$ cat config.mk
export PLATFORM = asap7
export DESIGN_NAME = bin2csd_seq_flat
export DESIGN_NICKNAME = d
export VERILOG_FILES = /design/src/rtl/bin2csd_seq_pkg.sv /design/src/rtl/bin2csd_seq_if.sv /design/src/rtl/csd_recode_cell.sv /design/src/rtl/bin2csd_seq.sv /design/src/flat_wrapper.sv
export SDC_FILE = /design/constraint.sdc
export NUM_CORES = 1
export LEC_CHECK = 0
export BUFFER_PORTS_ARGS = -buffer_cell BUFx4_ASAP7_75t_R
export CAP_MARGIN = 30
export CORE_MARGIN = 2
export CORE_UTILIZATION = 43
export CORNER = BC
export CTS_CLUSTER_DIAMETER = 8
export CTS_CLUSTER_SIZE = 16
export DETAILED_ROUTE_END_ITERATION = 8
export PLACE_DENSITY = 0.7
export SETUP_SLACK_MARGIN = 10.0
export SLEW_MARGIN = 10
export SYNTH_ARGS = -nofsm -noshare
export SYNTH_HDL_FRONTEND = slang
export SYNTH_SLANG_ARGS = --single-unit
$ cat constraint.sdc
# times in ps, capacitances in fF
create_clock -name clk -period 310 [get_ports clk]
set_clock_uncertainty 15 [all_clocks]
set_input_delay 31 -clock clk [delete_from_list [all_inputs] [get_ports clk]]
set_output_delay 31 -clock clk [all_outputs]
set_load 1 [all_outputs]
$ cat src/rtl/bin2csd_seq_pkg.sv
// ---------------------------------------------------------------------------
// bin2csd_seq_pkg
// Shared definitions for the binary-to-CSD encoder. These are the same values
// the csd2bin decoder uses:
//   CSD_ZERO / CSD_POS / CSD_NEG : 2-bit signed-digit codes (2'b10 unused)
//   state_t                      : ST_IDLE / ST_CONV / ST_DONE encodings
//   csd_is_nonzero()             : helper that flags a non-zero digit
// ---------------------------------------------------------------------------
package bin2csd_seq_pkg;

  localparam logic [1:0] CSD_ZERO = 2'b00;
  localparam logic [1:0] CSD_POS  = 2'b01;
  localparam logic [1:0] CSD_NEG  = 2'b11;

  typedef enum logic [1:0] {
    ST_IDLE = 2'b00,
    ST_CONV = 2'b01,
    ST_DONE = 2'b10
  } state_t;

  function automatic logic csd_is_nonzero(input logic [1:0] d);
    return d != CSD_ZERO;
  endfunction

endpackage

$ cat src/rtl/bin2csd_seq_if.sv
// ---------------------------------------------------------------------------
// bin2csd_seq_if
// Operand/result handshake bundle for bin2csd_seq.
//   in_valid/in_ready/x    : operand channel (producer -> encoder)
//   out_valid/out_ready/y  : CSD result channel (encoder -> consumer)
//   busy                   : conversion in progress
//   nz_cnt                 : non-zero digit count (only with BIN2CSD_NZ_CNT_EN)
// The master modport is the producer/consumer side. The slave modport is the
// encoder side.
// ---------------------------------------------------------------------------
interface bin2csd_seq_if #(
  parameter int W = 15
);
  localparam int CW = $clog2(W + 1);

  logic           in_valid;
  logic           in_ready;
  logic [W-1:0]   x;
  logic           out_valid;
  logic           out_ready;
  logic [2*W-1:0] y;
  logic           busy;
`ifdef BIN2CSD_NZ_CNT_EN
  logic [CW-1:0]  nz_cnt;

  modport master (
    output in_valid, x, out_ready,
    input  in_ready, out_valid, y, busy, nz_cnt
  );

  modport slave (
    input  in_valid, x, out_ready,
    output in_ready, out_valid, y, busy, nz_cnt
  );
`else
  modport master (
    output in_valid, x, out_ready,
    input  in_ready, out_valid, y, busy
  );

  modport slave (
    input  in_valid, x, out_ready,
    output in_ready, out_valid, y, busy
  );
`endif

endinterface

$ cat src/rtl/csd_recode_cell.sv
// ---------------------------------------------------------------------------
// csd_recode_cell
// One Reitwiesner recoding step. It is purely combinational.
//   x_i, x_ip1 : current operand bit and the next-higher operand bit
//   c_i        : incoming carry
//   d          : CSD digit (CSD_ZERO / CSD_POS / CSD_NEG)
//   c_next     : outgoing carry = floor((x_i + x_ip1 + c_i) / 2)
// ---------------------------------------------------------------------------
module csd_recode_cell
  import bin2csd_seq_pkg::*;
(
  input  logic       x_i,
  input  logic       x_ip1,
  input  logic       c_i,
  output logic [1:0] d,
  output logic       c_next
);

  logic odd;

  // The digit is non-zero only when x_i + c_i is odd. Its sign is taken from
  // x_ip1: a one above forces a carry out, and that carry turns the digit
  // into -1.
  always_comb begin
    odd    = x_i ^ c_i;
    c_next = (x_i & c_i) | (odd & x_ip1);
    d      = CSD_ZERO;
    if (odd) begin
      d = x_ip1 ? CSD_NEG : CSD_POS;
    end
  end

endmodule

$ cat src/rtl/bin2csd_seq.sv
// ---------------------------------------------------------------------------
// bin2csd_seq
// Sequential binary-to-CSD encoder (Reitwiesner recoding). It produces one
// digit per clock, LSB first. The output is the W-digit non-adjacent form of a
// W-bit two's-complement operand.
//   clk   : system clock, rising edge
//   rst_n : asynchronous reset, active-low
//   bus   : bin2csd_seq_if.slave (operand in, CSD result out, busy)
// Digit i of bus.y sits at y[2i+1:2i].
// Optional feature: define BIN2CSD_NZ_CNT_EN to add bus.nz_cnt. This output
// counts the non-zero digits of the current conversion.
// ---------------------------------------------------------------------------
module bin2csd_seq
  import bin2csd_seq_pkg::*;
#(
  parameter int W = 15
) (
  input  logic         clk,
  input  logic         rst_n,
  bin2csd_seq_if.slave bus
);

  localparam int            CW   = $clog2(W + 1);
  localparam logic [CW-1:0] LAST = CW'(W - 1);

  state_t         state_q, state_d;
  logic [W-1:0]   x_sr_q, x_sr_d;
  logic           carry_q, carry_d;
  logic [CW-1:0]  cnt_q, cnt_d;
  logic [2*W-1:0] y_q, y_d;
  logic [1:0]     digit;
  logic           carry_next;
`ifdef BIN2CSD_NZ_CNT_EN
  logic [CW-1:0]  nz_cnt_q, nz_cnt_d;
`endif

  // Serial recoding cell. It always looks at the two lowest bits of the shift
  // register. The register shifts arithmetically, so on the final step x_sr_q[1]
  // already holds the sign bit. That gives the x_W = x_{W-1} extension for free.
  csd_recode_cell u_cell (
    .x_i    (x_sr_q[0]),
    .x_ip1  (x_sr_q[1]),
    .c_i    (carry_q),
    .d      (digit),
    .c_next (carry_next)
  );

  // State and datapath registers. Reset discards any partial conversion.
  always_ff @(posedge clk or negedge rst_n) begin
    if (!rst_n) begin
      state_q  <= ST_IDLE;
      x_sr_q   <= '0;
      carry_q  <= 1'b0;
      cnt_q    <= '0;
      y_q      <= '0;
`ifdef BIN2CSD_NZ_CNT_EN
      nz_cnt_q <= '0;
`endif
    end else begin
      state_q  <= state_d;
      x_sr_q   <= x_sr_d;
      carry_q  <= carry_d;
      cnt_q    <= cnt_d;
      y_q      <= y_d;
`ifdef BIN2CSD_NZ_CNT_EN
      nz_cnt_q <= nz_cnt_d;
`endif
    end
  end

  // Next-state and datapath update. In DONE, y is held while the consumer
  // stalls. New operands are accepted only in IDLE.
  always_comb begin
    state_d  = state_q;
    x_sr_d   = x_sr_q;
    carry_d  = carry_q;
    cnt_d    = cnt_q;
    y_d      = y_q;
`ifdef BIN2CSD_NZ_CNT_EN
    nz_cnt_d = nz_cnt_q;
`endif
    case (state_q)
      ST_IDLE: begin
        if (bus.in_valid) begin
          x_sr_d   = bus.x;
          carry_d  = 1'b0;
          cnt_d    = '0;
`ifdef BIN2CSD_NZ_CNT_EN
          nz_cnt_d = '0;
`endif
          state_d  = ST_CONV;
        end
      end
      ST_CONV: begin
        // After W shifts, digit 0 has reached the bottom of y.
        y_d     = {digit, y_q[2*W-1:2]};
        x_sr_d  = {x_sr_q[W-1], x_sr_q[W-1:1]};
        carry_d = carry_next;
        cnt_d   = cnt_q + 1'b1;
`ifdef BIN2CSD_NZ_CNT_EN
        nz_cnt_d = nz_cnt_q + CW'(csd_is_nonzero(digit));
`endif
        if (cnt_q == LAST) begin
          state_d = ST_DONE;
        end
      end
      ST_DONE: begin
        if (bus.out_ready) begin
          state_d = ST_IDLE;
        end
      end
      default: state_d = ST_IDLE;
    endcase
  end

  assign bus.in_ready  = (state_q == ST_IDLE);
  assign bus.busy      = (state_q == ST_CONV);
  assign bus.out_valid = (state_q == ST_DONE);
  assign bus.y         = y_q;
`ifdef BIN2CSD_NZ_CNT_EN
  assign bus.nz_cnt    = nz_cnt_q;
`endif

endmodule

$ cat src/flat_wrapper.sv
// flat-port wrapper written by rule: the top's interface ports become plain ports
module bin2csd_seq_flat import bin2csd_seq_pkg::*;
#(
  parameter int W = 15
)
  (clk, rst_n, bus_in_valid, bus_x, bus_out_ready, bus_in_ready, bus_out_valid, bus_y, bus_busy);
  bin2csd_seq_if #(.W(W)) bus_i ();
  input  logic clk;
  input  logic rst_n;
  input wire logic [$bits(bus_i.in_valid)-1:0] bus_in_valid;
  input wire logic [$bits(bus_i.x)-1:0] bus_x;
  input wire logic [$bits(bus_i.out_ready)-1:0] bus_out_ready;
  output wire logic [$bits(bus_i.in_ready)-1:0] bus_in_ready;
  output wire logic [$bits(bus_i.out_valid)-1:0] bus_out_valid;
  output wire logic [$bits(bus_i.y)-1:0] bus_y;
  output wire logic [$bits(bus_i.busy)-1:0] bus_busy;
  assign bus_i.in_valid = bus_in_valid;
  assign bus_i.x = bus_x;
  assign bus_i.out_ready = bus_out_ready;
  assign bus_in_ready = bus_i.in_ready;
  assign bus_out_valid = bus_i.out_valid;
  assign bus_y = bus_i.y;
  assign bus_busy = bus_i.busy;
  bin2csd_seq #(.W(W)) u_core (.clk(clk), .rst_n(rst_n), .bus(bus_i));
endmodule
==> results of run 1 <==
[routing by layer]
layer,GRT usage,vias to the layer above
M5,0.0117,0
M3,0.0984,147
M1,-,953
M7,0,-
M4,0.0172,26
M6,0,0
M2,0.114,1384
[final cells by class]
type / instances / area (sq um) / area share
multi-input cells: 128 / 13.1 / 0.287
clock buffers: 6 / 0.539 / 0.0118
repair buffers: 59 / 5.80 / 0.127
well taps: 66 / 1.92 / 0.0422
flip-flops and latches: 52 / 19.7 / 0.432
clock inverters: 2 / 0.175 / 0.00384
tie cells: 52 / 2.27 / 0.0499
inverters: 47 / 2.11 / 0.0463
[flip-flops by register name (all words and copies together) (netlist names)]
signal,cells
u_core.bus.y,30
u_core.x_sr_q,15
u_core.cnt_q,4
u_core.state_q,2
u_core.carry_q,1
[stage by stage]
step                      worst slack (ps)  cells  instance area [sq um]  hold slack, ps
after floorplan                        141    296                   38.8          -0.903
after global placement                77.8    397                   44.4            23.4
after detailed placement              73.9    397                   44.4            24.0
after CTS                             22.2    412                   45.6           0.926
after global routing                  12.0    412                   45.6           0.347
final                                 21.6    412                   45.6           0.740
[report_power, final]
part	switching, W	total [W]	internal, W	leakage [nW]
Combinational	0.000319	0.000741	0.000423	15.7
Clock	0.0000837	0.000125	0.0000415	0.500
Sequential	0.0000727	0.000512	0.000440	6.27
Total	0.000475	0.00138	0.000904	22.5
[worst paths after layout]
path / end / slack [ps] / cells after the start
worst max register to register: u_core.x_sr_q[4] / 70 / 4
max in group asynchronous: u_core.x_sr_q[12] / 203 / 5
min in group asynchronous: u_core.bus.y[9] / 8 / 4
worst min register to register: u_core.bus.y[29] / 24 / 1
worst min-delay path: u_core.x_sr_q[10] / 0.7 / 4
worst max-delay path: bus_busy / 22 / 3
[layout by cell type, fill, tap and decap left out, types with 2 or more instances in the layout]
cell | netlist | final
INVx4 | 0 | 2
OR4x1 | 2 | 2
OA211x2 | 14 | 14
INVx1 | 44 | 44
AND2x2 | 2 | 2
BUFx4 | 0 | 51
AO21x1 | 4 | 4
INVx2 | 2 | 2
BUFx2 | 10 | 12
XNOR2x2 | 2 | 2
OAI22x1 | 2 | 2
DFFASRHQNx1 | 52 | 52
AOI21x1 | 14 | 14
OA21x2 | 33 | 33
OAI21x1 | 4 | 4
OR3x1 | 42 | 42
NOR2x1 | 3 | 3
TIEHIx1 | 1 | 52
[critical path: stages, from the launching register on]
cell,delay (ps)
DFFASRHQNx1,73
NAND2x2,27
INVx2,52
BUFx4,42
[cells by family after synthesis]
kind of cell               Yosys count  share of synthesized area
AOI/OAI and AO/OA                   72                      0.215
buffers and inverters               64                      0.101
and+or+nand+nor                     53                      0.131
DFF                                 52                      0.540
xor gates and xnor gates             2                    0.00878
adders and majority gates            1                    0.00359
other                                1                    0.00120
[what timing repair did]
item / in CTS / in global routing
setup buffers: 0 / 0
endpoints found under the hold margin: 54 / 0
hold buffers: 7 / 0
gates resized for setup: 0 / 0
==> flow_metrics.py, run 1 <==
metrics = {
    "cts": {
        "clk_root_buffer_cell": "BUFx2",
        "path_clk_slew_ps": 36,
        "cts_sinks": 52,
        "cts_inserted_buffers": 5,
        "cts_buffer_depth": 2,
        "cts_tree": "done",
        "clock_latency_ps": 43,
        "htreeDepth": 2,
    },
    "drt": {
        "num_vias": 2510,
        "drtPass1Iterations": 4,
        "drt_iter0_drc": 88,
        "avgViaCountPerCell": 6.09,
        "top_layer": "M5",
        "post_drt_wl_per_cell_um": 1.74,
        "wl_um": 716,
        "drc": 0,
        "dr_wl_m3_um": 353,
        "antenna_left": 0,
        "drt-m2-wl_um": 279,
        "wl_m4_um": 65,
    },
    "layout": {
        "drive_gt1_frac": 0.361,
        "diodes": 0,
        "post-route-util": 0.561,
        "n_fill_cell": 456,
        "final_nets": 364,
        "syn_to_final_growth_pct": 24.9,
    },
    "floorplanning": {
        "pin_count": 52,
        "coreArea_sq_um": 81.3,
        "row_count": 33,
        "die_h_um": 13.2,
        "die_area_sq_um": 175,
        "die_w_um": 13.2,
        "start_util": 0.449,
    },
    "setup_path": {
        "setup.worst_path.end_class": "output port",
        "r2r_start": "u_core.state_q[1]",
        "start_kind": "flop",
        "cp.arrival_ps": 242,
        "worstPathMaxFanout": 47,
        "startpoint": "u_core.state_q[1]",
        "worstSetupPathType": "flop to output port",
        "cp.required_ps": 264,
    },
    "synthesis": {
        "syn_inst": 245,
        "syn_avg_cell_area_sq_um": 0.149,
        "ys_types": 25,
        "synth.area.top_cells": "DFFASRHQNx1 54%, OR3x1 10%, OA21x2 9.2%",
        "async_flop_share": 1.00,
        "ys_seq_elements": 52,
        "synth_flop_cell": "DFFASRHQNx1",
        "synthesis.area_sq_um": 36.5,
        "yosys-top-cells-count": "52 x DFFASRHQNx1, 44 x INVx1, 42 x OR3x1",
        "synth_warnings": 1,
        "synth_top_area_cell": "DFFASRHQNx1",
        "yosysSeqAreaShare": 0.540,
        "synth_top_area_share": 0.540,
        "yosysMostFrequentCell": "DFFASRHQNx1",
    },
    "timing": {
        "final_hold_viol_count": 0,
        "max_freq_ghz": 3.47,
        "maxSlewHeadroom": 0.608,
        "setup_viol": 0,
        "min_period_ps": 288,
        "rsz0062_at_grt": "no",
        "tns_ps": 0,
        "finalMaxSlewViolations": 0,
        "tightest_slew_ps": 125,
        "fin_crit_sh": 0.930,
    },
    "place": {
        "gp_congestion": 0.524,
        "dp_hpwl_um": 501,
        "io_buffers": 51,
    },
    "hold_path": {
        "hold_class": "input port to flop",
        "min-delay-start": "bus_x[10]",
    },
    "run": {
        "maxCapViolations": 0,
    },
    "power_and_ir_drop": {
        "power.leakage_nw": 22.5,
        "power_density_nw_per_um2": 30200,
        "peakVddDrop_uv": 6310,
        "power_w": 0.00138,
    },
    "global_route": {
        "grt_pass1_wl_um": 1170,
        "grt_max_degree": 48,
        "overflow": 0,
        "grt_usage": 0.0496,
        "grt_pass1_vias": 2388,
    },
    "status": {
        "status": "finished, final reports clean",
    },
}
No activity file was read; power rests on OpenSTA's default activity.
==> inputs of run 2 (changes only) <==
==> constraint.sdc (replaced) <==
# times in ps, capacitances in fF
create_clock -name clk -period 315 [get_ports clk]
set_clock_uncertainty 15 [all_clocks]
set_input_delay 31.5 -clock clk [delete_from_list [all_inputs] [get_ports clk]]
set_output_delay 31.5 -clock clk [all_outputs]
set_load 0.5 [all_outputs]
==> flow_metrics.py, run 2 (same netlist as run 1, synthesis figures left out) <==
metrics = {
    "floorplanning": {
        "die_h_um": 13.2,
        "pin_count": 52,
        "start_util": 0.449,
        "die_w_um": 13.2,
        "row_count": 33,
        "coreArea_sq_um": 81.3,
        "die_area_sq_um": 175,
    },
    "setup_path": {
        "setup.worst_path.end_class": "output port",
        "critical_path.cell_chain": "NAND2x2 > INVx2 > BUFx4",
        "start_kind": "flop",
        "cp.arrival_ps": 248,
        "worstSetupPathType": "flop to output port",
        "cp.required_ps": 269,
        "slowest_stage": "DFFASRHQNx1",
        "rr_worst_depth": 4,
        "critPathMaxStageDelay_ps": 72,
        "worstPathMaxFanout": 47,
    },
    "timing": {
        "maxSlewHeadroom": 0.589,
        "tns_ps": 0,
        "fin_crit_sh": 0.935,
        "final_hold_viol_count": 0,
        "finalMaxSlewViolations": 0,
        "max_freq_ghz": 3.40,
        "setup_viol": 0,
        "tightest_slew_ps": 132,
        "fin_ws_ps": 20.5,
        "min_period_ps": 295,
        "rsz0062_at_grt": "no",
    },
    "global_route": {
        "overflow": 0,
        "grt_pass1_wl_um": 1160,
        "grt_max_degree": 48,
        "grt_pass1_vias": 2339,
        "grt_usage": 0.0496,
    },
    "drt": {
        "drtPass1Iterations": 3,
        "drc": 0,
        "antenna_left": 0,
        "num_vias": 2494,
        "post_drt_wl_per_cell_um": 1.72,
        "drt_iter0_drc": 107,
        "wl_um": 708,
        "avgViaCountPerCell": 6.07,
    },
    "status": {
        "status": "finished, final reports clean",
    },
    "layout": {
        "diodes": 0,
        "final_cell_mix": "52 x DFFASRHQNx1, 52 x TIEHIx1, 51 x BUFx4",
        "post-route-util": 0.561,
        "largest_register_ffs": 30,
        "final_nets": 364,
        "n_fill_cell": 455,
        "syn_to_final_growth_pct": 24.8,
        "multi_input_area_sq_um": 13.1,
        "seq_area_sq_um": 19.7,
        "drive_gt1_frac": 0.359,
    },
    "power_and_ir_drop": {
        "peakVddDrop_uv": 5470,
        "power_w": 0.00134,
        "power.leakage_nw": 22.5,
        "power_density_nw_per_um2": 29500,
    },
    "cts": {
        "ctsResizeCount": 0,
        "cts_tree": "done",
        "clock_latency_ps": 43,
        "cts_hold_buf": 5,
        "cts_sinks": 52,
        "cts_inserted_buffers": 5,
        "cts_setup_buffers": 0,
        "htreeDepth": 2,
        "cts_buffer_depth": 2,
        "clk_root_buffer_cell": "BUFx2",
        "path_clk_slew_ps": 35,
    },
    "place": {
        "dp_hpwl_um": 490,
        "gp_congestion": 0.525,
        "dp_slack_ps": 80.5,
        "io_buffers": 51,
    },
    "hold_path": {
        "hold_class": "input port to flop",
        "worstHoldPathCells": 4,
    },
    "run": {
        "maxCapViolations": 0,
    },
}
[run 2: layout make-up]
cell class	count	area share
inverter	47	0.0464
clock buffer	6	0.0131
tap	66	0.0422
clock inverter	1	0.00192
multi-input combinational	128	0.287
sequential	52	0.432
tie	52	0.0499
timing repair buffer	59	0.127
[run 2: critical path: cells and delay by family (launching register included)]
| family | cells | cell delay, ps |
|---|---|---|
| AND/OR/NAND/NOR | 1 | 27 |
| flip-flops | 1 | 72 |
| buffers and inverters | 2 | 92 |
[run 2: stage by stage]
stage | cell area [sq um] | hold slack [ps] | instances
floorplan | 38.8 | -0.403 | 296
global placement | 44.4 | 23.4 | 397
detailed placement | 44.4 | 23.8 | 397
CTS | 45.4 | 0.196 | 409
global route | 45.6 | 0.678 | 411
finish | 45.6 | 1.55 | 411
[run 2: where the power goes]
group | internal [W] | leakage [nW] | switching (W)
Clock | 0.0000458 | 0.511 | 0.0000787
Combinational | 0.000416 | 15.7 | 0.000300
Sequential | 0.000433 | 6.27 | 0.0000712
[run 2: path summary, 6_finish.rpt]
check,endpoint,slack (ps),from
worst max-delay path,bus_busy,20,u_core.state_q[1]
worst min-delay path,u_core.x_sr_q[11],2,bus_x[11]
worst max register to register,u_core.x_sr_q[4],74,u_core.state_q[1]
worst min register to register,u_core.bus.y[29],24,u_core.bus.y[29]
max in group asynchronous,u_core.bus.y[17],233,rst_n
min in group asynchronous,u_core.bus.y[6],2,rst_n
[run 2: metal layers]
layer	track usage	wire length, um	vias up	part of all wire
M3	0.0961	339	129	0.48
M7	0	0	-	0
M2	0.114	286	1384	0.40
M1	-	-	952	-
M4	0.0199	61	29	0.086
M5	0.0121	20	0	0.028
M6	0	0	0	0
==> inputs of run 3 (changes only) <==
--- a/config.mk
+++ b/config.mk
@@ -5,6 +5,7 @@
 export SDC_FILE = /design/constraint.sdc
 export NUM_CORES = 1
 export LEC_CHECK = 0
+export ABC_AREA = 1
 export BUFFER_PORTS_ARGS = -buffer_cell BUFx4_ASAP7_75t_R
 export CAP_MARGIN = 30
 export CORE_MARGIN = 2
@@ -13,7 +14,7 @@
 export CTS_CLUSTER_DIAMETER = 8
 export CTS_CLUSTER_SIZE = 16
 export DETAILED_ROUTE_END_ITERATION = 8
-export PLACE_DENSITY = 0.7
+export PLACE_DENSITY = 0.69
 export SETUP_SLACK_MARGIN = 10.0
 export SLEW_MARGIN = 10
 export SYNTH_ARGS = -nofsm -noshare
==> flow_metrics.py, run 3 <==
metrics = {
    "status": {
        "status": "finished, final reports clean",
    },
    "setup_path": {
        "critical_path.cell_chain": "NOR2x1 > BUFx4",
        "path_delay_family": "flip-flops",
        "cp.required_ps": 269,
        "rr_endpoint": "u_core.carry_q",
        "slowest_stage": "DFFASRHQNx1",
        "r2r_slack_ps": 92,
        "worstPathMaxFanout": 12,
        "rr_worst_depth": 4,
        "cp_num_buf_inv": 1,
        "critPathMaxStageDelay_ps": 58,
        "cp.arrival_ps": 186,
        "setup.worst_path.end_class": "output port",
        "start_kind": "flop",
        "r2r_start": "u_core.state_q[0]",
        "worstSetupPathType": "flop to output port",
    },
    "drt": {
        "post_drt_wl_per_cell_um": 1.57,
        "drtPass1Iterations": 4,
        "wl_um": 705,
        "drt_iter0_drc": 65,
        "num_vias": 2530,
        "antenna_left": 0,
        "drc": 0,
        "avgViaCountPerCell": 5.63,
    },
    "synthesis": {
        "synth_xor_area_frac": 0.00837,
        "yosysSeqAreaShare": 0.515,
        "synth_fa_ha_area_frac": 0.00343,
        "synthSimpleGateAreaFrac": 0.213,
        "synth.area.top_cells": "DFFASRHQNx1 51%, AO21x1 9.8%, NOR2x1 8.7%",
        "synth_top_area_cell": "DFFASRHQNx1",
        "yosys-top-cells-count": "52 x DFFASRHQNx1, 43 x AO21x1, 38 x NOR2x1",
        "async_flop_share": 1.00,
        "synthesis.area_sq_um": 38.3,
        "synth_comb_area_leader": "simple AND/OR/NAND/NOR gates",
        "synth_top_area_share": 0.515,
        "syn_inst": 265,
        "yosysMostFrequentCell": "DFFASRHQNx1",
        "ys_seq_elements": 52,
        "syn_avg_cell_area_sq_um": 0.145,
        "synth_warnings": 1,
        "synth_flop_cell": "DFFASRHQNx1",
        "ys_types": 26,
        "synth_compound_area_frac": 0.178,
    },
    "cts": {
        "cts_tree": "done",
        "cts_sinks": 52,
        "path_clk_slew_ps": 34,
        "clk_root_buffer_cell": "BUFx2",
        "cts_inserted_buffers": 5,
        "htreeDepth": 2,
        "clock_latency_ps": 43,
        "cts_buffer_depth": 2,
    },
    "floorplanning": {
        "die_area_sq_um": 181,
        "coreArea_sq_um": 85.8,
        "row_count": 34,
        "pin_count": 52,
        "die_w_um": 13.4,
        "die_h_um": 13.4,
        "start_util": 0.447,
    },
    "power_and_ir_drop": {
        "peakVddDrop_uv": 6200,
        "power.leakage_nw": 23.0,
        "power_w": 0.00133,
        "power_density_nw_per_um2": 27300,
    },
    "global_route": {
        "grt_max_degree": 33,
        "grt_usage": 0.0492,
        "m4_usage": 0.0167,
        "overflow": 0,
        "grt_pass1_vias": 2395,
        "grt_busiest_layer": "M2",
        "grtUsagem2": 0.111,
        "grt_pass1_wl_um": 1180,
        "m3_usage": 0.0965,
    },
    "layout": {
        "post-route-util": 0.569,
        "layout.cells.non_filler": 449,
        "largest_register_ffs": 30,
        "seq_area_sq_um": 19.7,
        "syn_to_final_growth_pct": 27.4,
        "diodes": 0,
        "final_cell_mix": "52 x DFFASRHQNx1, 52 x TIEHIx1, 51 x BUFx4",
        "multi_input_area_sq_um": 15.4,
        "final_nets": 399,
        "drive_gt1_frac": 0.273,
        "n_fill_cell": 484,
    },
    "timing": {
        "tns_ps": 0,
        "final_hold_viol_count": 0,
        "fin_crit_sh": 0.739,
        "max_freq_ghz": 4.29,
        "tightest_slew_ps": 102,
        "rsz0062_at_grt": "no",
        "finalMaxSlewViolations": 0,
        "setup_viol": 0,
        "maxSlewHeadroom": 0.683,
        "min_period_ps": 233,
    },
    "place": {
        "io_buffers": 51,
        "dp_hpwl_um": 517,
        "gp_congestion": 0.515,
        "dp_cells": 425,
    },
    "hold_path": {
        "min_to": "u_core.x_sr_q[7]",
        "worstHoldPathCells": 4,
        "hold_class": "input port to flop",
        "min-delay-start": "bus_x[7]",
    },
    "run": {
        "maxCapViolations": 0,
    },
}
-- run 3: what timing repair did --
item	CTS	global route
resized for setup	0	0
setup buffers	0	0
hold endpoints to repair	59	3
hold buffers	13	3
-- run 3: layout make-up --
class,instances,share of cell area
clock buffers,7,0.0170
clock inverters,1,0.00209
inverters,37,0.0350
multi-input cells,161,0.316
flip-flops and latches,52,0.404
well taps,68,0.0406
tie cells,52,0.0466
repair buffers,71,0.139
-- run 3: report_power, final --
| group | internal [W] | total [W] | switching, W |
|---|---|---|---|
| registers | 0.000412 | 0.000511 | 0.0000987 |
| logic | 0.000347 | 0.000671 | 0.000324 |
| clock network | 0.0000682 | 0.000150 | 0.0000818 |
| total | 0.000827 | 0.00133 | 0.000504 |
-- run 3: worst max path at each step --
stage                            startpoint          endpoint  cells past startpoint  slack, ps
after global routing      u_core.state_q[0]          bus_busy                      2         75
final                     u_core.state_q[0]          bus_busy                      2         82
after floorplan           u_core.state_q[0]  u_core.x_sr_q[2]                      5        147
after detailed placement  u_core.state_q[0]    u_core.carry_q                      4         99
after CTS                 u_core.state_q[0]          bus_busy                      2         81
after global placement    u_core.state_q[0]    u_core.carry_q                      4        102
-- run 3: through the flow --
| step | cell area (sq um) | hold slack, ps | setup WS (ps) |
|---|---|---|---|
| 2_1_floorplan | 40.5 | -0.403 | 147 |
| 3_3_place_gp | 46.7 | 26.1 | 102 |
| 3_5_place_dp | 46.7 | 26.1 | 98.6 |
| 4_1_cts | 48.6 | 0.301 | 81.4 |
| 5_1_grt | 48.8 | 0.0763 | 74.7 |
| 6_report | 48.8 | 1.28 | 82.2 |
-- run 3: worst register-to-register path: stages (launching register included) --
cell	delay, ps
DFFASRHQNx1	58
INVx3	24
OAI21x1	53
INVx4	40
OAI22x1	21
-- run 3: layer usage --
layer  vias up  wire, um
M1         995         -
M2        1387       273
M3         113       345
M4          35        52
M5           0        33
M6           0         0
M7           -         0
-- run 3: cells by family (layout without fill, tap and decap cells) --
family,after synthesis,count (layout)
xor+xnor,2,2
simple gates,90,90
buf+inv,51,116
compound gates,68,68
flops,52,52
fa+ha+maj,1,1
other cells,1,52
